<file path="config.mk">
export PLATFORM = ihp-sg13g2
export DESIGN_NAME = seg7_scan_driver_flat
export DESIGN_NICKNAME = d
export VERILOG_FILES = /design/src/rtl/seg7_pkg.sv /design/src/rtl/seg7_scan_driver_if.sv /design/src/rtl/seg7_decode.sv /design/src/rtl/seg7_scan_driver.sv /design/src/flat_wrapper.sv
export SDC_FILE = /design/constraint.sdc
export NUM_CORES = 1
export LEC_CHECK = 0
export ABC_AREA = 1
export BUFFER_PORTS_ARGS = -buffer_cell sg13g2_buf_2
export CELL_PAD_IN_SITES_DETAIL_PLACEMENT = 1
export CELL_PAD_IN_SITES_GLOBAL_PLACEMENT = 1
export CORE_ASPECT_RATIO = 0.8
export CORE_MARGIN = 18
export CORE_UTILIZATION = 49
export CTS_CLUSTER_SIZE = 4
export DETAILED_ROUTE_END_ITERATION = 8
export GPL_TIMING_DRIVEN = 0
export PLACE_DENSITY_LB_ADDON = 0.2
export SYNTH_ARGS = -nofsm -noshare
export SYNTH_HDL_FRONTEND = slang
export SYNTH_SLANG_ARGS = --single-unit
</file>
<file path="constraint.sdc">
create_clock -name clk -period 4.1 [get_ports clk]
set_clock_uncertainty 0.05 [all_clocks]
set_input_delay 0.82 -clock clk [delete_from_list [all_inputs] [get_ports clk]]
set_output_delay 0.82 -clock clk [all_outputs]
set_load 0.01 [all_outputs]
</file>
<file path="src/rtl/seg7_pkg.sv">
// seg7_pkg: shared constants, segment glyph table and display-word type for the seg7 scan driver
package seg7_pkg;
  localparam int NUM_DIGITS = 4;
  // Active-low {g,f,e,d,c,b,a} glyphs for nibbles 0-F
  localparam logic [6:0] SEG_TABLE [16] = '{
    7'b1000000, 7'b1111001, 7'b0100100, 7'b0110000,
    7'b0011001, 7'b0010010, 7'b0000010, 7'b1111000,
    7'b0000000, 7'b0010000, 7'b0001000, 7'b0000011,
    7'b1000110, 7'b0100001, 7'b0000110, 7'b0001110
  };
  typedef struct packed {
    logic [15:0] digits;
    logic        dp_en;
    logic [1:0]  dp_pos;
  } word_t;
endpackage

</file>
<file path="src/rtl/seg7_scan_driver_if.sv">
// seg7_scan_driver_if: load handshake and display pins of the scan driver
//   load_valid/load_ready/digits_bcd/dp_en/dp_pos : word offer handshake
//   an/seg/dp_n                                   : active-low display drive
interface seg7_scan_driver_if;
  logic        load_valid;
  logic        load_ready;
  logic [15:0] digits_bcd;
  logic        dp_en;
  logic [1:0]  dp_pos;
  logic [3:0]  an;
  logic [6:0]  seg;
  logic        dp_n;
  modport master (output load_valid, digits_bcd, dp_en, dp_pos, input load_ready, an, seg, dp_n);
  modport slave (input load_valid, digits_bcd, dp_en, dp_pos, output load_ready, an, seg, dp_n);
endinterface

</file>
<file path="src/rtl/seg7_decode.sv">
// seg7_decode: nibble to active-low 7-segment glyph
//   i_nib : hex nibble
//   o_seg : {g,f,e,d,c,b,a}, active-low
module seg7_decode
  import seg7_pkg::*;
(
  input  logic [3:0] i_nib,
  output logic [6:0] o_seg
);
  assign o_seg = SEG_TABLE[i_nib];
endmodule

</file>
<file path="src/rtl/seg7_scan_driver.sv">
// seg7_scan_driver: 4-digit multiplexed 7-segment driver with frame-synchronous word update
//   clk, rst : clock, asynchronous active-high reset
//   bus      : seg7_scan_driver_if.slave (load handshake in, an/seg/dp_n out)
//   SEG7_LZ_BLANK_EN : when defined, leading zero digits (k>=1) are blanked
module seg7_scan_driver
  import seg7_pkg::*;
#(
  parameter int CLK_HZ     = 10_000_000,
  parameter int REFRESH_HZ = 250,
  parameter int TICK_DIV   = CLK_HZ / (4 * REFRESH_HZ)
) (
  input  logic clk,
  input  logic rst,
  seg7_scan_driver_if.slave bus
);
  localparam int TW = TICK_DIV > 2 ? $clog2(TICK_DIV) : 1;
  logic [TW-1:0] r_tick;
  logic [1:0]    r_idx;
  word_t         r_active, r_shadow;
  logic          r_pending;
  logic [3:0]    r_an;
  logic [6:0]    r_seg;
  logic          r_dp_n;
  logic          w_wrap, w_frame, w_xfer, w_dp_n;
  logic [3:0]    w_nib;
  logic [6:0]    w_glyph, w_seg;
  assign w_wrap  = r_tick == TW'(TICK_DIV - 1);
  assign w_frame = w_wrap && r_idx == 2'(NUM_DIGITS - 1);
  assign w_xfer  = bus.load_valid && !r_pending;
  assign w_nib   = r_active.digits[r_idx*4 +: 4];
  assign w_dp_n  = !(r_active.dp_en && r_active.dp_pos == r_idx);
  seg7_decode u_decode (.i_nib(w_nib), .o_seg(w_glyph));
`ifdef SEG7_LZ_BLANK_EN
  logic w_blank;
  // Blank when this and all higher nibbles are zero, unless a visible decimal point sits at or left of it
  assign w_blank = r_idx != 2'd0 && (r_active.digits >> {r_idx, 2'b00}) == 16'd0
                   && !(r_active.dp_en && r_active.dp_pos >= r_idx);
  assign w_seg   = w_blank ? 7'h7F : w_glyph;
`else
  assign w_seg   = w_glyph;
`endif
  always_ff @(posedge clk or posedge rst) begin
    if (rst) begin
      r_tick <= '0;
      r_idx  <= '0;
    end else begin
      r_tick <= w_wrap ? '0 : r_tick + 1'b1;
      if (w_wrap) r_idx <= r_idx + 1'b1;
    end
  end
  // Commit and capture are exclusive: capture needs pending=0, commit needs pending=1
  always_ff @(posedge clk or posedge rst) begin
    if (rst) begin
      r_active  <= '0;
      r_shadow  <= '0;
      r_pending <= 1'b0;
    end else if (w_frame && r_pending) begin
      r_active  <= r_shadow;
      r_pending <= 1'b0;
    end else if (w_xfer) begin
      r_shadow  <= '{digits: bus.digits_bcd, dp_en: bus.dp_en, dp_pos: bus.dp_pos};
      r_pending <= 1'b1;
    end
  end
  always_ff @(posedge clk or posedge rst) begin
    if (rst) begin
      r_an   <= 4'hF;
      r_seg  <= 7'h7F;
      r_dp_n <= 1'b1;
    end else begin
      r_an   <= ~(4'b0001 << r_idx);
      r_seg  <= w_seg;
      r_dp_n <= w_dp_n;
    end
  end
  assign bus.load_ready = !r_pending;
  assign bus.an         = r_an;
  assign bus.seg        = r_seg;
  assign bus.dp_n       = r_dp_n;
endmodule

</file>
<file path="src/flat_wrapper.sv">
// flat-port wrapper written by rule: the top's interface ports become plain ports
module seg7_scan_driver_flat import seg7_pkg::*;
#(
  parameter int CLK_HZ     = 10_000_000,
  parameter int REFRESH_HZ = 250,
  parameter int TICK_DIV   = CLK_HZ / (4 * REFRESH_HZ)
)
  (clk, rst, bus_load_valid, bus_digits_bcd, bus_dp_en, bus_dp_pos, bus_load_ready, bus_an, bus_seg, bus_dp_n);
  seg7_scan_driver_if bus_i ();
  input  logic clk;
  input  logic rst;
  input wire logic [$bits(bus_i.load_valid)-1:0] bus_load_valid;
  input wire logic [$bits(bus_i.digits_bcd)-1:0] bus_digits_bcd;
  input wire logic [$bits(bus_i.dp_en)-1:0] bus_dp_en;
  input wire logic [$bits(bus_i.dp_pos)-1:0] bus_dp_pos;
  output wire logic [$bits(bus_i.load_ready)-1:0] bus_load_ready;
  output wire logic [$bits(bus_i.an)-1:0] bus_an;
  output wire logic [$bits(bus_i.seg)-1:0] bus_seg;
  output wire logic [$bits(bus_i.dp_n)-1:0] bus_dp_n;
  assign bus_i.load_valid = bus_load_valid;
  assign bus_i.digits_bcd = bus_digits_bcd;
  assign bus_i.dp_en = bus_dp_en;
  assign bus_i.dp_pos = bus_dp_pos;
  assign bus_load_ready = bus_i.load_ready;
  assign bus_an = bus_i.an;
  assign bus_seg = bus_i.seg;
  assign bus_dp_n = bus_i.dp_n;
  seg7_scan_driver #(.CLK_HZ(CLK_HZ), .REFRESH_HZ(REFRESH_HZ), .TICK_DIV(TICK_DIV)) u_core (.clk(clk), .rst(rst), .bus(bus_i));
endmodule
</file>
Word-level counts from Yosys, hierarchy flattened. Memory sizes are Yosys's and may differ from the RTL's. A register that Yosys moved wholly into a read port is not among the register bits. Cells that the tools add are included.

Add/sub/neg operators: 2. Multipliers: 0. Div/mod/pow operators: 0. Order comparisons: 0. Equality and inequality tests: 3. Shift-type cells: 2. Multiplexer cells: 3. Bitwise gates (word level): 3. Reduce and logical (&&, ||, !) cells: 8.

Operator list (number): 16-bit by 5-bit variable part select with 4-bit output (1); 14-bit by 1-bit adder with 14-bit output (second input constant) (1); 14-bit equality test (second input constant) (1); 14-bit two-way mux (1); 4-bit inverter with 5-bit output (1); 1-bit logical AND (4); 4-bit inverter (1); 1-bit by 2-bit left shift with 4-bit output (first input constant) (1); 2-bit by 1-bit adder with 2-bit output (second input constant) (1); 2-bit equality test (1); 2-bit equality test (second input constant) (1); 1-bit zero test (2); 1-bit two-way mux (2); 2-bit AND reduction (1); 2-bit nonzero test (1); 1-bit inverter (1).

Register bits: 60. Latch bits: 0. RAM bits: 0. Bits in read-only memories: 112. Bits of input ports: 22. Output and inout port bits: 13. Logic and storage cells: 33. Memories kept: 1.

Memory list: (name not given) (depth 16, bits a word 7, read ports 1, clocked after memory_dff 1, wr ports 0, RTL line seg7_decode.sv:10) `assign o_seg = SEG_TABLE[i_nib];`.

Logic depth before layout (Yosys ltp). Gate-level depths: netlist of the first run.

Depth in word-level cells: 5. Depth in mapped cells: 12. Depth with buffers taken out: 12.

By module. A second synthesis of the first run with hierarchy kept.

Cell total of the unflattened synthesis: 304. Area, all modules: 5230.7 µm².

By module, submodules not included: seg7_scan_driver (instances 1, cells an instance 266, area an instance 4902.3 µm², seq. area each 3282.2 µm²); seg7_decode (instances 1, cells an instance 38, area an instance 328.4 µm², seq. area each 0.0 µm²).

Least setup slack after synthesis of the first run. OpenSTA, ideal clock, no wires.

Path kind: input -> register. Start: input port bus_load_valid. End: register u_core.r_shadow[10] (netlist bit). Setup time: 0.124 ns. Arrival: 1.269 ns. Required time: 3.926 ns. Slack: 2.656 ns. Cell stages on the path: 5. Buffers on the path: 2. Cell sequence: nand2_1 buf_1 buf_1 nor2_1 a21oi_1.

Word-level cells in the longest chain between the ends: 2.

RTL lines: start: declaration (RTL line flat_wrapper.sv:12) `input wire logic [$bits(bus_i.load_valid)-1:0] bus_load_valid;`; 1-bit logical AND (RTL line seg7_scan_driver.sv:29) `assign w_xfer = bus.load_valid && !r_pending;`; 2-bit AND reduction (no line); end signal: assignment (RTL line seg7_scan_driver.sv:61) `r_shadow <= '{digits: bus.digits_bcd, dp_en: bus.dp_en, dp_pos: bus.dp_pos};`; end: declaration (RTL line seg7_scan_driver.sv:19) `word_t r_active, r_shadow;`.

No other way between the ends. A chain may end at the register's enable or synchronous reset.

Worst setup path in the final report of the first run.
Start: register u_core.r_tick[0]. End: register u_core.r_active[9] (netlist bit).

Word-level cells in the longest chain between the ends: 3.

RTL lines: start: declaration (RTL line seg7_scan_driver.sv:17) `logic [TW-1:0] r_tick;`; start signal: assignment (RTL line seg7_scan_driver.sv:47) `r_tick <= w_wrap ? '0 : r_tick + 1'b1;`; 14-bit equality test (RTL line seg7_scan_driver.sv:27) `assign w_wrap = r_tick == TW'(TICK_DIV - 1);`; 1-bit logical AND (RTL line seg7_scan_driver.sv:28) `assign w_frame = w_wrap && r_idx == 2'(NUM_DIGITS - 1);`; 1-bit logical AND (RTL line seg7_scan_driver.sv:57) `end else if (w_frame && r_pending) begin`; end signal: assignment (RTL line seg7_scan_driver.sv:58) `r_active <= r_shadow;`; end: declaration (RTL line seg7_scan_driver.sv:19).

No other way between the ends.

==> impl_metrics.toml, run 1 <==
[status]
outcome = "finished with violations"
violations = "max-fanout violations"

[drt]
drc = 0
vias = 2175
routedWlPerCell_um = 24.1
viasPerCell = 5.61
drt-total-wl_um = 9340
dr.pass1.iters = 4
final_antenna_net_count = 0
drt_iter0_drc = 133

[grt]
grt_max_degree = 17
overflow = 0
antenna_found_initial = 0
grt_pass1_vias = 2394
grt_util_all_layers_pct = 7.31
grt_pass1_wl_um = 15400

[flow_run]
drv_cap = 0

[cts]
ctsLongestPathBuffers = 2
holdBufCountCts = 0
insertion_delay_ns = 0.33
cts-buffers-inserted = 17
postCtsSetupRepairBufs = 0
clk_pin_slew_worst_paths_ns = 0.03
cts_tree = "built"
ctsResizeCount = 0
cts_sinks = 67
cts_root_buf = "buf_4"
cts_max_level = 4

[sta]
setup_viol = 0
fmax_mhz = 557
period_share_pct = 43.8
fin_tns_setup_ns = 0
hold_viol = 0
setup_ws_ns = 2.30
drv_fanout = 1
post-route-min-period_ns = 1.80
worst_slew_pin_slew_ns = 0.280
grt_setup_unrepaired = "no"
hold_slack_ns = 0.236
slew_headroom_pct = 88.8
drv_slew = 0

[worst_setup_path]
start_kind = "flop"
cp.required_ns = 4.25
slowest_delay_ns = 0.21
crit_arrival_ns = 1.94
cp_cell_sequence = "nand3_1 -> nor2_1 -> nand2_2 -> inv_1 -> nand3_1 -> buf_2 -> buf_1 -> buf_4 -> buf_1 -> o21ai_1"
timing_worst_setup_path_type = "reg -> reg"
end_kind = "flop"
cp_slowest_cell = "dfrbpq_1"
crit_fanout = 8

[die]
dieArea_sq_um = 19300
tap_cells = 0
rows = 24
start_util_pct = 49.9
die_y_um = 128
die_w_um = 151
io_pins = 35
core_sq_um = 10400

[pwr]
clkPwrFrac_pct = 36.3
switching_share_pct = 14.7
power.leakage_nw = 262
power.switching_mw = 0.198
peakVddDrop_mv = 3.90
power.density_nw_per_um2 = 221
p_seq_share_pct = 62.4
combPwrFrac_pct = 1.3
p_int_mw = 1.15

[finish]
final_common_cell = "inv_1"
layout_common_cells = "inv_1, dfrbpq_1, nand2_1, nor2_1, buf_2"
fin_util_pct = 58.7
syn2layout_area_growth_pct = 17.7
antenna_cells = 0
layout-drive-gt1-share_pct = 15.2
nets = 399
fill_cells = 693

[synthesis]
yosys_warnings = 1
syn_nets = 326
avgSynthCellArea_sq_um = 17.1
seq_area_frac_synth_pct = 63.3
synth-main-ff-cell = "dfrbpq_1"
synth_cell_type_count = 24
syn_area_sq_um = 5190
synth_seq_cells = 67
syn_inst = 304

[place]
port-buffer-count = 34
gp_congestion = 0.481
pre_cts_ws_ns = 2.14
dp_hpwl_um = 7040

[hold_path]
min_path_type = "reg -> reg"
[state kept, by name (all words and copies together), names as in the netlist]
name / flops
u_core.r_tick: 14
u_core.r_shadow: 19
u_core.bus.an: 4
u_core.bus.seg: 7
u_core.r_idx: 2
u_core.bus.dp_n: 1
u_core.r_pending: 1
u_core.r_active: 19
[synthesized netlist by cell type, drive strengths merged, types with 3 or more instances]
cell type	number	share of area [%]
o21ai	27	4.7
nor2b	5	0.94
nand2	46	6.5
xor2	4	1.1
buf	8	1.6
xnor2	4	1.1
nor3	5	1.2
a21oi	25	4.4
dfrbpq	67	63
inv	58	6.1
nor4	3	0.63
nor2	37	5.2
nand3	5	0.87
[cells by family (layout without fill, tap and decap cells)]
| group | Yosys count | in the layout | share of synthesized area [%] |
|---|---|---|---|
| AO/OA/AOI/OAI | 58 | 58 | 10.6 |
| flip-flops | 67 | 67 | 63.3 |
| buffers and inverters | 66 | 150 | 7.66 |
| AND/OR/NAND/NOR | 104 | 104 | 15.9 |
| multiplexers | 1 | 1 | 0.350 |
| XOR/XNOR | 8 | 8 | 2.24 |
[cell type report]
type / instances / area (sq um) / area share, %
flip-flops and latches: 67 / 3280 / 53.8
multi-input cells: 171 / 1510 / 24.7
clock inverters: 13 / 70.8 / 1.16
inverters: 58 / 316 / 5.17
repair buffers: 54 / 454 / 7.43
clock buffers: 17 / 392 / 6.42
plain buffers: 8 / 81.6 / 1.34
[routing by layer]
layer | vias to the layer above | track usage, % | wire, um
Metal1 | 1163 | - | -
Metal2 | 1006 | 19.3 | 5480
Metal3 | 6 | 10.9 | 3850
Metal4 | 0 | 0 | 10
Metal5 | - | 0 | 0
[worst paths after layout]
kind,depth (start not counted),startpoint,to,slack (ns)
min in group asynchronous,4,rst,u_core.r_pending$_DFFE_PP0P_,0.94
min,1,u_core.r_tick[0]$_DFF_PP0_,u_core.r_tick[0]$_DFF_PP0_,0.24
max,10,u_core.r_tick[0]$_DFF_PP0_,u_core.r_active[9]$_DFFE_PP0P_,2.30
max reg2reg,10,u_core.r_tick[0]$_DFF_PP0_,u_core.r_active[9]$_DFFE_PP0P_,2.30
max in group asynchronous,6,rst,u_core.r_shadow[15]$_DFFE_PP0P_,2.49
min reg2reg,1,u_core.r_tick[0]$_DFF_PP0_,u_core.r_tick[0]$_DFF_PP0_,0.24
[critical path: cells and delay by family, from the launching register on]
| family | cells | cell delay (ns) |
|---|---|---|
| AO/OA/AOI/OAI | 1 | 0.13 |
| buffers and inverters | 5 | 0.67 |
| flip-flops | 1 | 0.21 |
| AND/OR/NAND/NOR | 4 | 0.59 |
[power by group through the flow]
stage / clock, mW / combinational (mW) / sequential [mW]
6_report: 0.491 / 0.0178 / 0.843
5_1_grt: 0.528 / 0.0198 / 0.842
4_1_cts: 0.500 / 0.0182 / 0.842
3_5_place_dp: 0 / 0.0182 / 0.851
3_3_place_gp: 0 / 0.0144 / 0.853
2_1_floorplan: 0 / 0.00615 / 0.852
[stage by stage]
step                cells  cell area, sq um  total power, mW
floorplan             304              5190            0.858
global placement      338              5500            0.868
detailed placement    358              5640            0.869
CTS                   388              6110             1.36
global route          388              6110             1.39
finish                388              6110             1.35
Power figures use the tool's default switching activity.
==> run 2, diff against run 1 <==
--- a/config.mk
+++ b/config.mk
@@ -5,13 +5,13 @@
 export SDC_FILE = /design/constraint.sdc
 export NUM_CORES = 1
 export LEC_CHECK = 0
-export ABC_AREA = 1
+export ABC_AREA = 0
 export BUFFER_PORTS_ARGS = -buffer_cell sg13g2_buf_2
 export CELL_PAD_IN_SITES_DETAIL_PLACEMENT = 1
 export CELL_PAD_IN_SITES_GLOBAL_PLACEMENT = 1
 export CORE_ASPECT_RATIO = 0.8
 export CORE_MARGIN = 18
-export CORE_UTILIZATION = 49
+export CORE_UTILIZATION = 43
 export CTS_CLUSTER_SIZE = 4
 export DETAILED_ROUTE_END_ITERATION = 8
 export GPL_TIMING_DRIVEN = 0
==> constraint.sdc (replaced) <==
create_clock -name clk -period 1.56 [get_ports clk]
set_clock_uncertainty 0.05 [all_clocks]
set_input_delay 0.312 -clock clk [delete_from_list [all_inputs] [get_ports clk]]
set_output_delay 0.312 -clock clk [all_outputs]
set_load 0.01 [all_outputs]
==> run 2 against run 1 <==
Against the previous run:
- the flow still finishes with violations (max-fanout violations)
- core utilization shrank 4.3 points
- via count is 17% lower
- register-to-register slack worse by 2.2 ns
- area after synthesis about the same
- sequential share of layout area down 1.4 points
- count of clock-buffer cells in the layout unchanged
- setup slack got worse by 2.2 ns
- hold slack lost 0.12 ns
- routed wire length is 11% lower
- critical path type unchanged
==> impl_metrics.toml, run 2 <==
[grt]
grt_max_degree = 17
grt_util_all_layers_pct = 5.80
grt_use_metal4_pct = 0
antenna_found_initial = 0
metal3_usage_pct = 9.34
grt_pass1_wl_um = 13400
overflow = 0
grt_pass1_vias = 2087
grt_use_metal2_pct = 14.6
grt-busiest-layer = "Metal2"

[synthesis]
synthMuxAreaShare_pct = 16.2
synth_cell_type_count = 25
yosys_warnings = 1
synth_compound_area_share_pct = 1.15
synth_comb_area_leader = "multiplexers"
syn_area_sq_um = 5190
syn_inst = 220
synth_largest_area_cell = "dfrbpq_1"
synth-main-ff-cell = "dfrbpq_1"
synth_seq_cells = 67
avgSynthCellArea_sq_um = 23.6
synth.most_common_cell = "dfrbpq_1"
synth_xor_area_share_pct = 4.76
yosys.area_share.simple_pct = 10.3
syn_nets = 242
yosys-top-cells-count = "dfrbpq_1, mux2_1, inv_1"
synth_area_leaders = "dfrbpq_1, mux2_1, xnor2_1"
seq_area_frac_synth_pct = 63.3
synth_top_area_share_pct = 63.3

[drt]
drt-total-wl_um = 8330
final_antenna_net_count = 0
drt_iter0_drc = 95
dr.pass1.iters = 4
vias = 1797
drc = 0
viasPerCell = 5.74
routedWlPerCell_um = 26.6

[worst_setup_path]
end_kind = "flop"
reg2reg_depth = 10
timing_worst_setup_path_type = "reg -> reg"
crit_arrival_ns = 1.60
r2r-end = "u_core.r_active[3]$_DFFE_PP0P_"
crit_fanout = 8
cp.required_ns = 1.73
crit_path_end = "u_core.r_active[3]$_DFFE_PP0P_"
start_kind = "flop"
r2r-start = "u_core.r_tick[0]$_DFF_PP0_"
crit_start = "u_core.r_tick[0]$_DFF_PP0_"
r2r_slack_ns = 0.13

[hold_path]
min_path_cells = 2
min_path_type = "in -> reg"

[pwr]
peakVddDrop_mv = 9.04
power.leakage_nw = 345
clkPwrFrac_pct = 35.1
combPwrFrac_pct = 1.6
power.density_nw_per_um2 = 582
p_seq_share_pct = 63.3
p_total_mw = 3.66
power.switching_mw = 0.527
p_int_mw = 3.13
switching_share_pct = 14.4

[finish]
layout_common_cells = "dfrbpq_1, mux2_1, buf_2, inv_1, buf_1"
syn2layout_area_growth_pct = 21.2
reg_top3 = "u_core.r_active (19), u_core.r_shadow (19), u_core.r_tick (14)"
seq_area_sq_um = 3290
layout-drive-gt1-share_pct = 22.0
multi_input_area_sq_um = 1690
nets = 324
design_area_sq_um = 6290
final_common_cell = "dfrbpq_1"
fill_cells = 695
antenna_cells = 0

[sta]
drv_fanout = 1
drv_slew = 0
setup_viol = 0
slew_headroom_pct = 89.6
setup_ws_ns = 0.127
post-route-min-period_ns = 1.43
worst_slew_pin_slew_ns = 0.262
period_share_pct = 91.8
hold_slack_ns = 0.117
fmax_mhz = 698
grt_setup_unrepaired = "no"
hold_viol = 0

[die]
die_w_um = 159
tap_cells = 0
dieArea_sq_um = 21300
die_y_um = 134
io_pins = 35
rows = 25
core_sq_um = 11600
start_util_pct = 44.8

[place]
gp_congestion = 0.483
place_area_sq_um = 5640
pre_cts_ws_ns = -0.407
dp_hpwl_um = 6040
port-buffer-count = 34

[flow_run]
drv_cap = 0

[status]
violations = "max-fanout violations"
outcome = "finished with violations"

[cts]
cts_tree = "built"
cts_sinks = 67
insertion_delay_ns = 0.33
holdBufCountCts = 0
ctsLongestPathBuffers = 2
clk_pin_slew_worst_paths_ns = 0.03
cts_max_level = 4
cts_root_buf = "buf_4"
cts-buffers-inserted = 17
[run 2: worst min-delay path by stage]
stage,startpoint,endpoint,slack (ns)
floorplan,u_core.r_active[2]$_DFFE_PP0P_,u_core.bus.dp_n$_DFF_PP1_,0.21
detailed placement,u_core.r_tick[3]$_DFF_PP0_,u_core.r_tick[3]$_DFF_PP0_,0.23
CTS,bus_dp_pos[1],u_core.r_shadow[1]$_DFFE_PP0P_,0.10
global route,bus_dp_pos[1],u_core.r_shadow[1]$_DFFE_PP0P_,0.08
global placement,u_core.r_tick[3]$_DFF_PP0_,u_core.r_tick[3]$_DFF_PP0_,0.22
finish,bus_dp_pos[1],u_core.r_shadow[1]$_DFFE_PP0P_,0.12
[run 2: per-stage QoR]
| step | cells | util, % | setup TNS (ns) |
|---|---|---|---|
| after floorplan | 220 | - | 0 |
| after global placement | 254 | 47.5 | 0 |
| after detailed placement | 274 | 48.8 | -5.67 |
| after CTS | 307 | 53.2 | 0 |
| after global routing | 313 | 54.3 | 0 |
| final | 313 | 54.3 | 0 |
[run 2: repair_timing]
action,4_1_cts,5_1_grt
hold endpoints to repair,0,0
gates resized for setup,9,10
setup buffers,3,7
endpoints found under the setup margin,17,29
pin swaps,2,3
[run 2: power groups by stage]
| stage | clock network, mW | registers (mW) | logic [mW] |
|---|---|---|---|
| floorplan | 0 | 2.33 | 0.0282 |
| global placement | 0 | 2.34 | 0.0518 |
| detailed placement | 0 | 2.34 | 0.0605 |
| CTS | 1.31 | 2.31 | 0.0608 |
| global route | 1.40 | 2.31 | 0.0663 |
| finish | 1.29 | 2.31 | 0.0591 |
[run 2: cell type report]
class | instances | area share (%)
plain buffers | 7 | 1.79
clock buffers | 17 | 6.24
clock inverters | 13 | 1.13
inverters | 19 | 1.67
multi-input cells | 126 | 26.9
flip-flops and latches | 67 | 52.3
repair buffers | 64 | 9.93
[run 2: per-layer routing]
layer   wire, um  up-vias  part of all wire, %
Metal5         0        -                    0
Metal4         9        0                 0.11
Metal3      3870        4                   47
Metal2      4440      823                   53
Metal1         -      970                    -
[run 2: critical path: stages (launching register included)]
cell and delay (ns):
dfrbpq_2 0.20, nand4_1 0.13, buf_4 0.11, buf_8 0.08, nor4_2 0.15, nand3_1 0.12, buf_4 0.11, buf_16 0.08
buf_16 0.07, buf_16 0.07, mux2_1 0.13
[run 2: logic make-up after synthesis]
family	count (synthesis)
buffers and inverters	27
flip-flops	67
AO/OA/AOI/OAI	6
XOR/XNOR	17
AND/OR/NAND/NOR	61
multiplexers	42
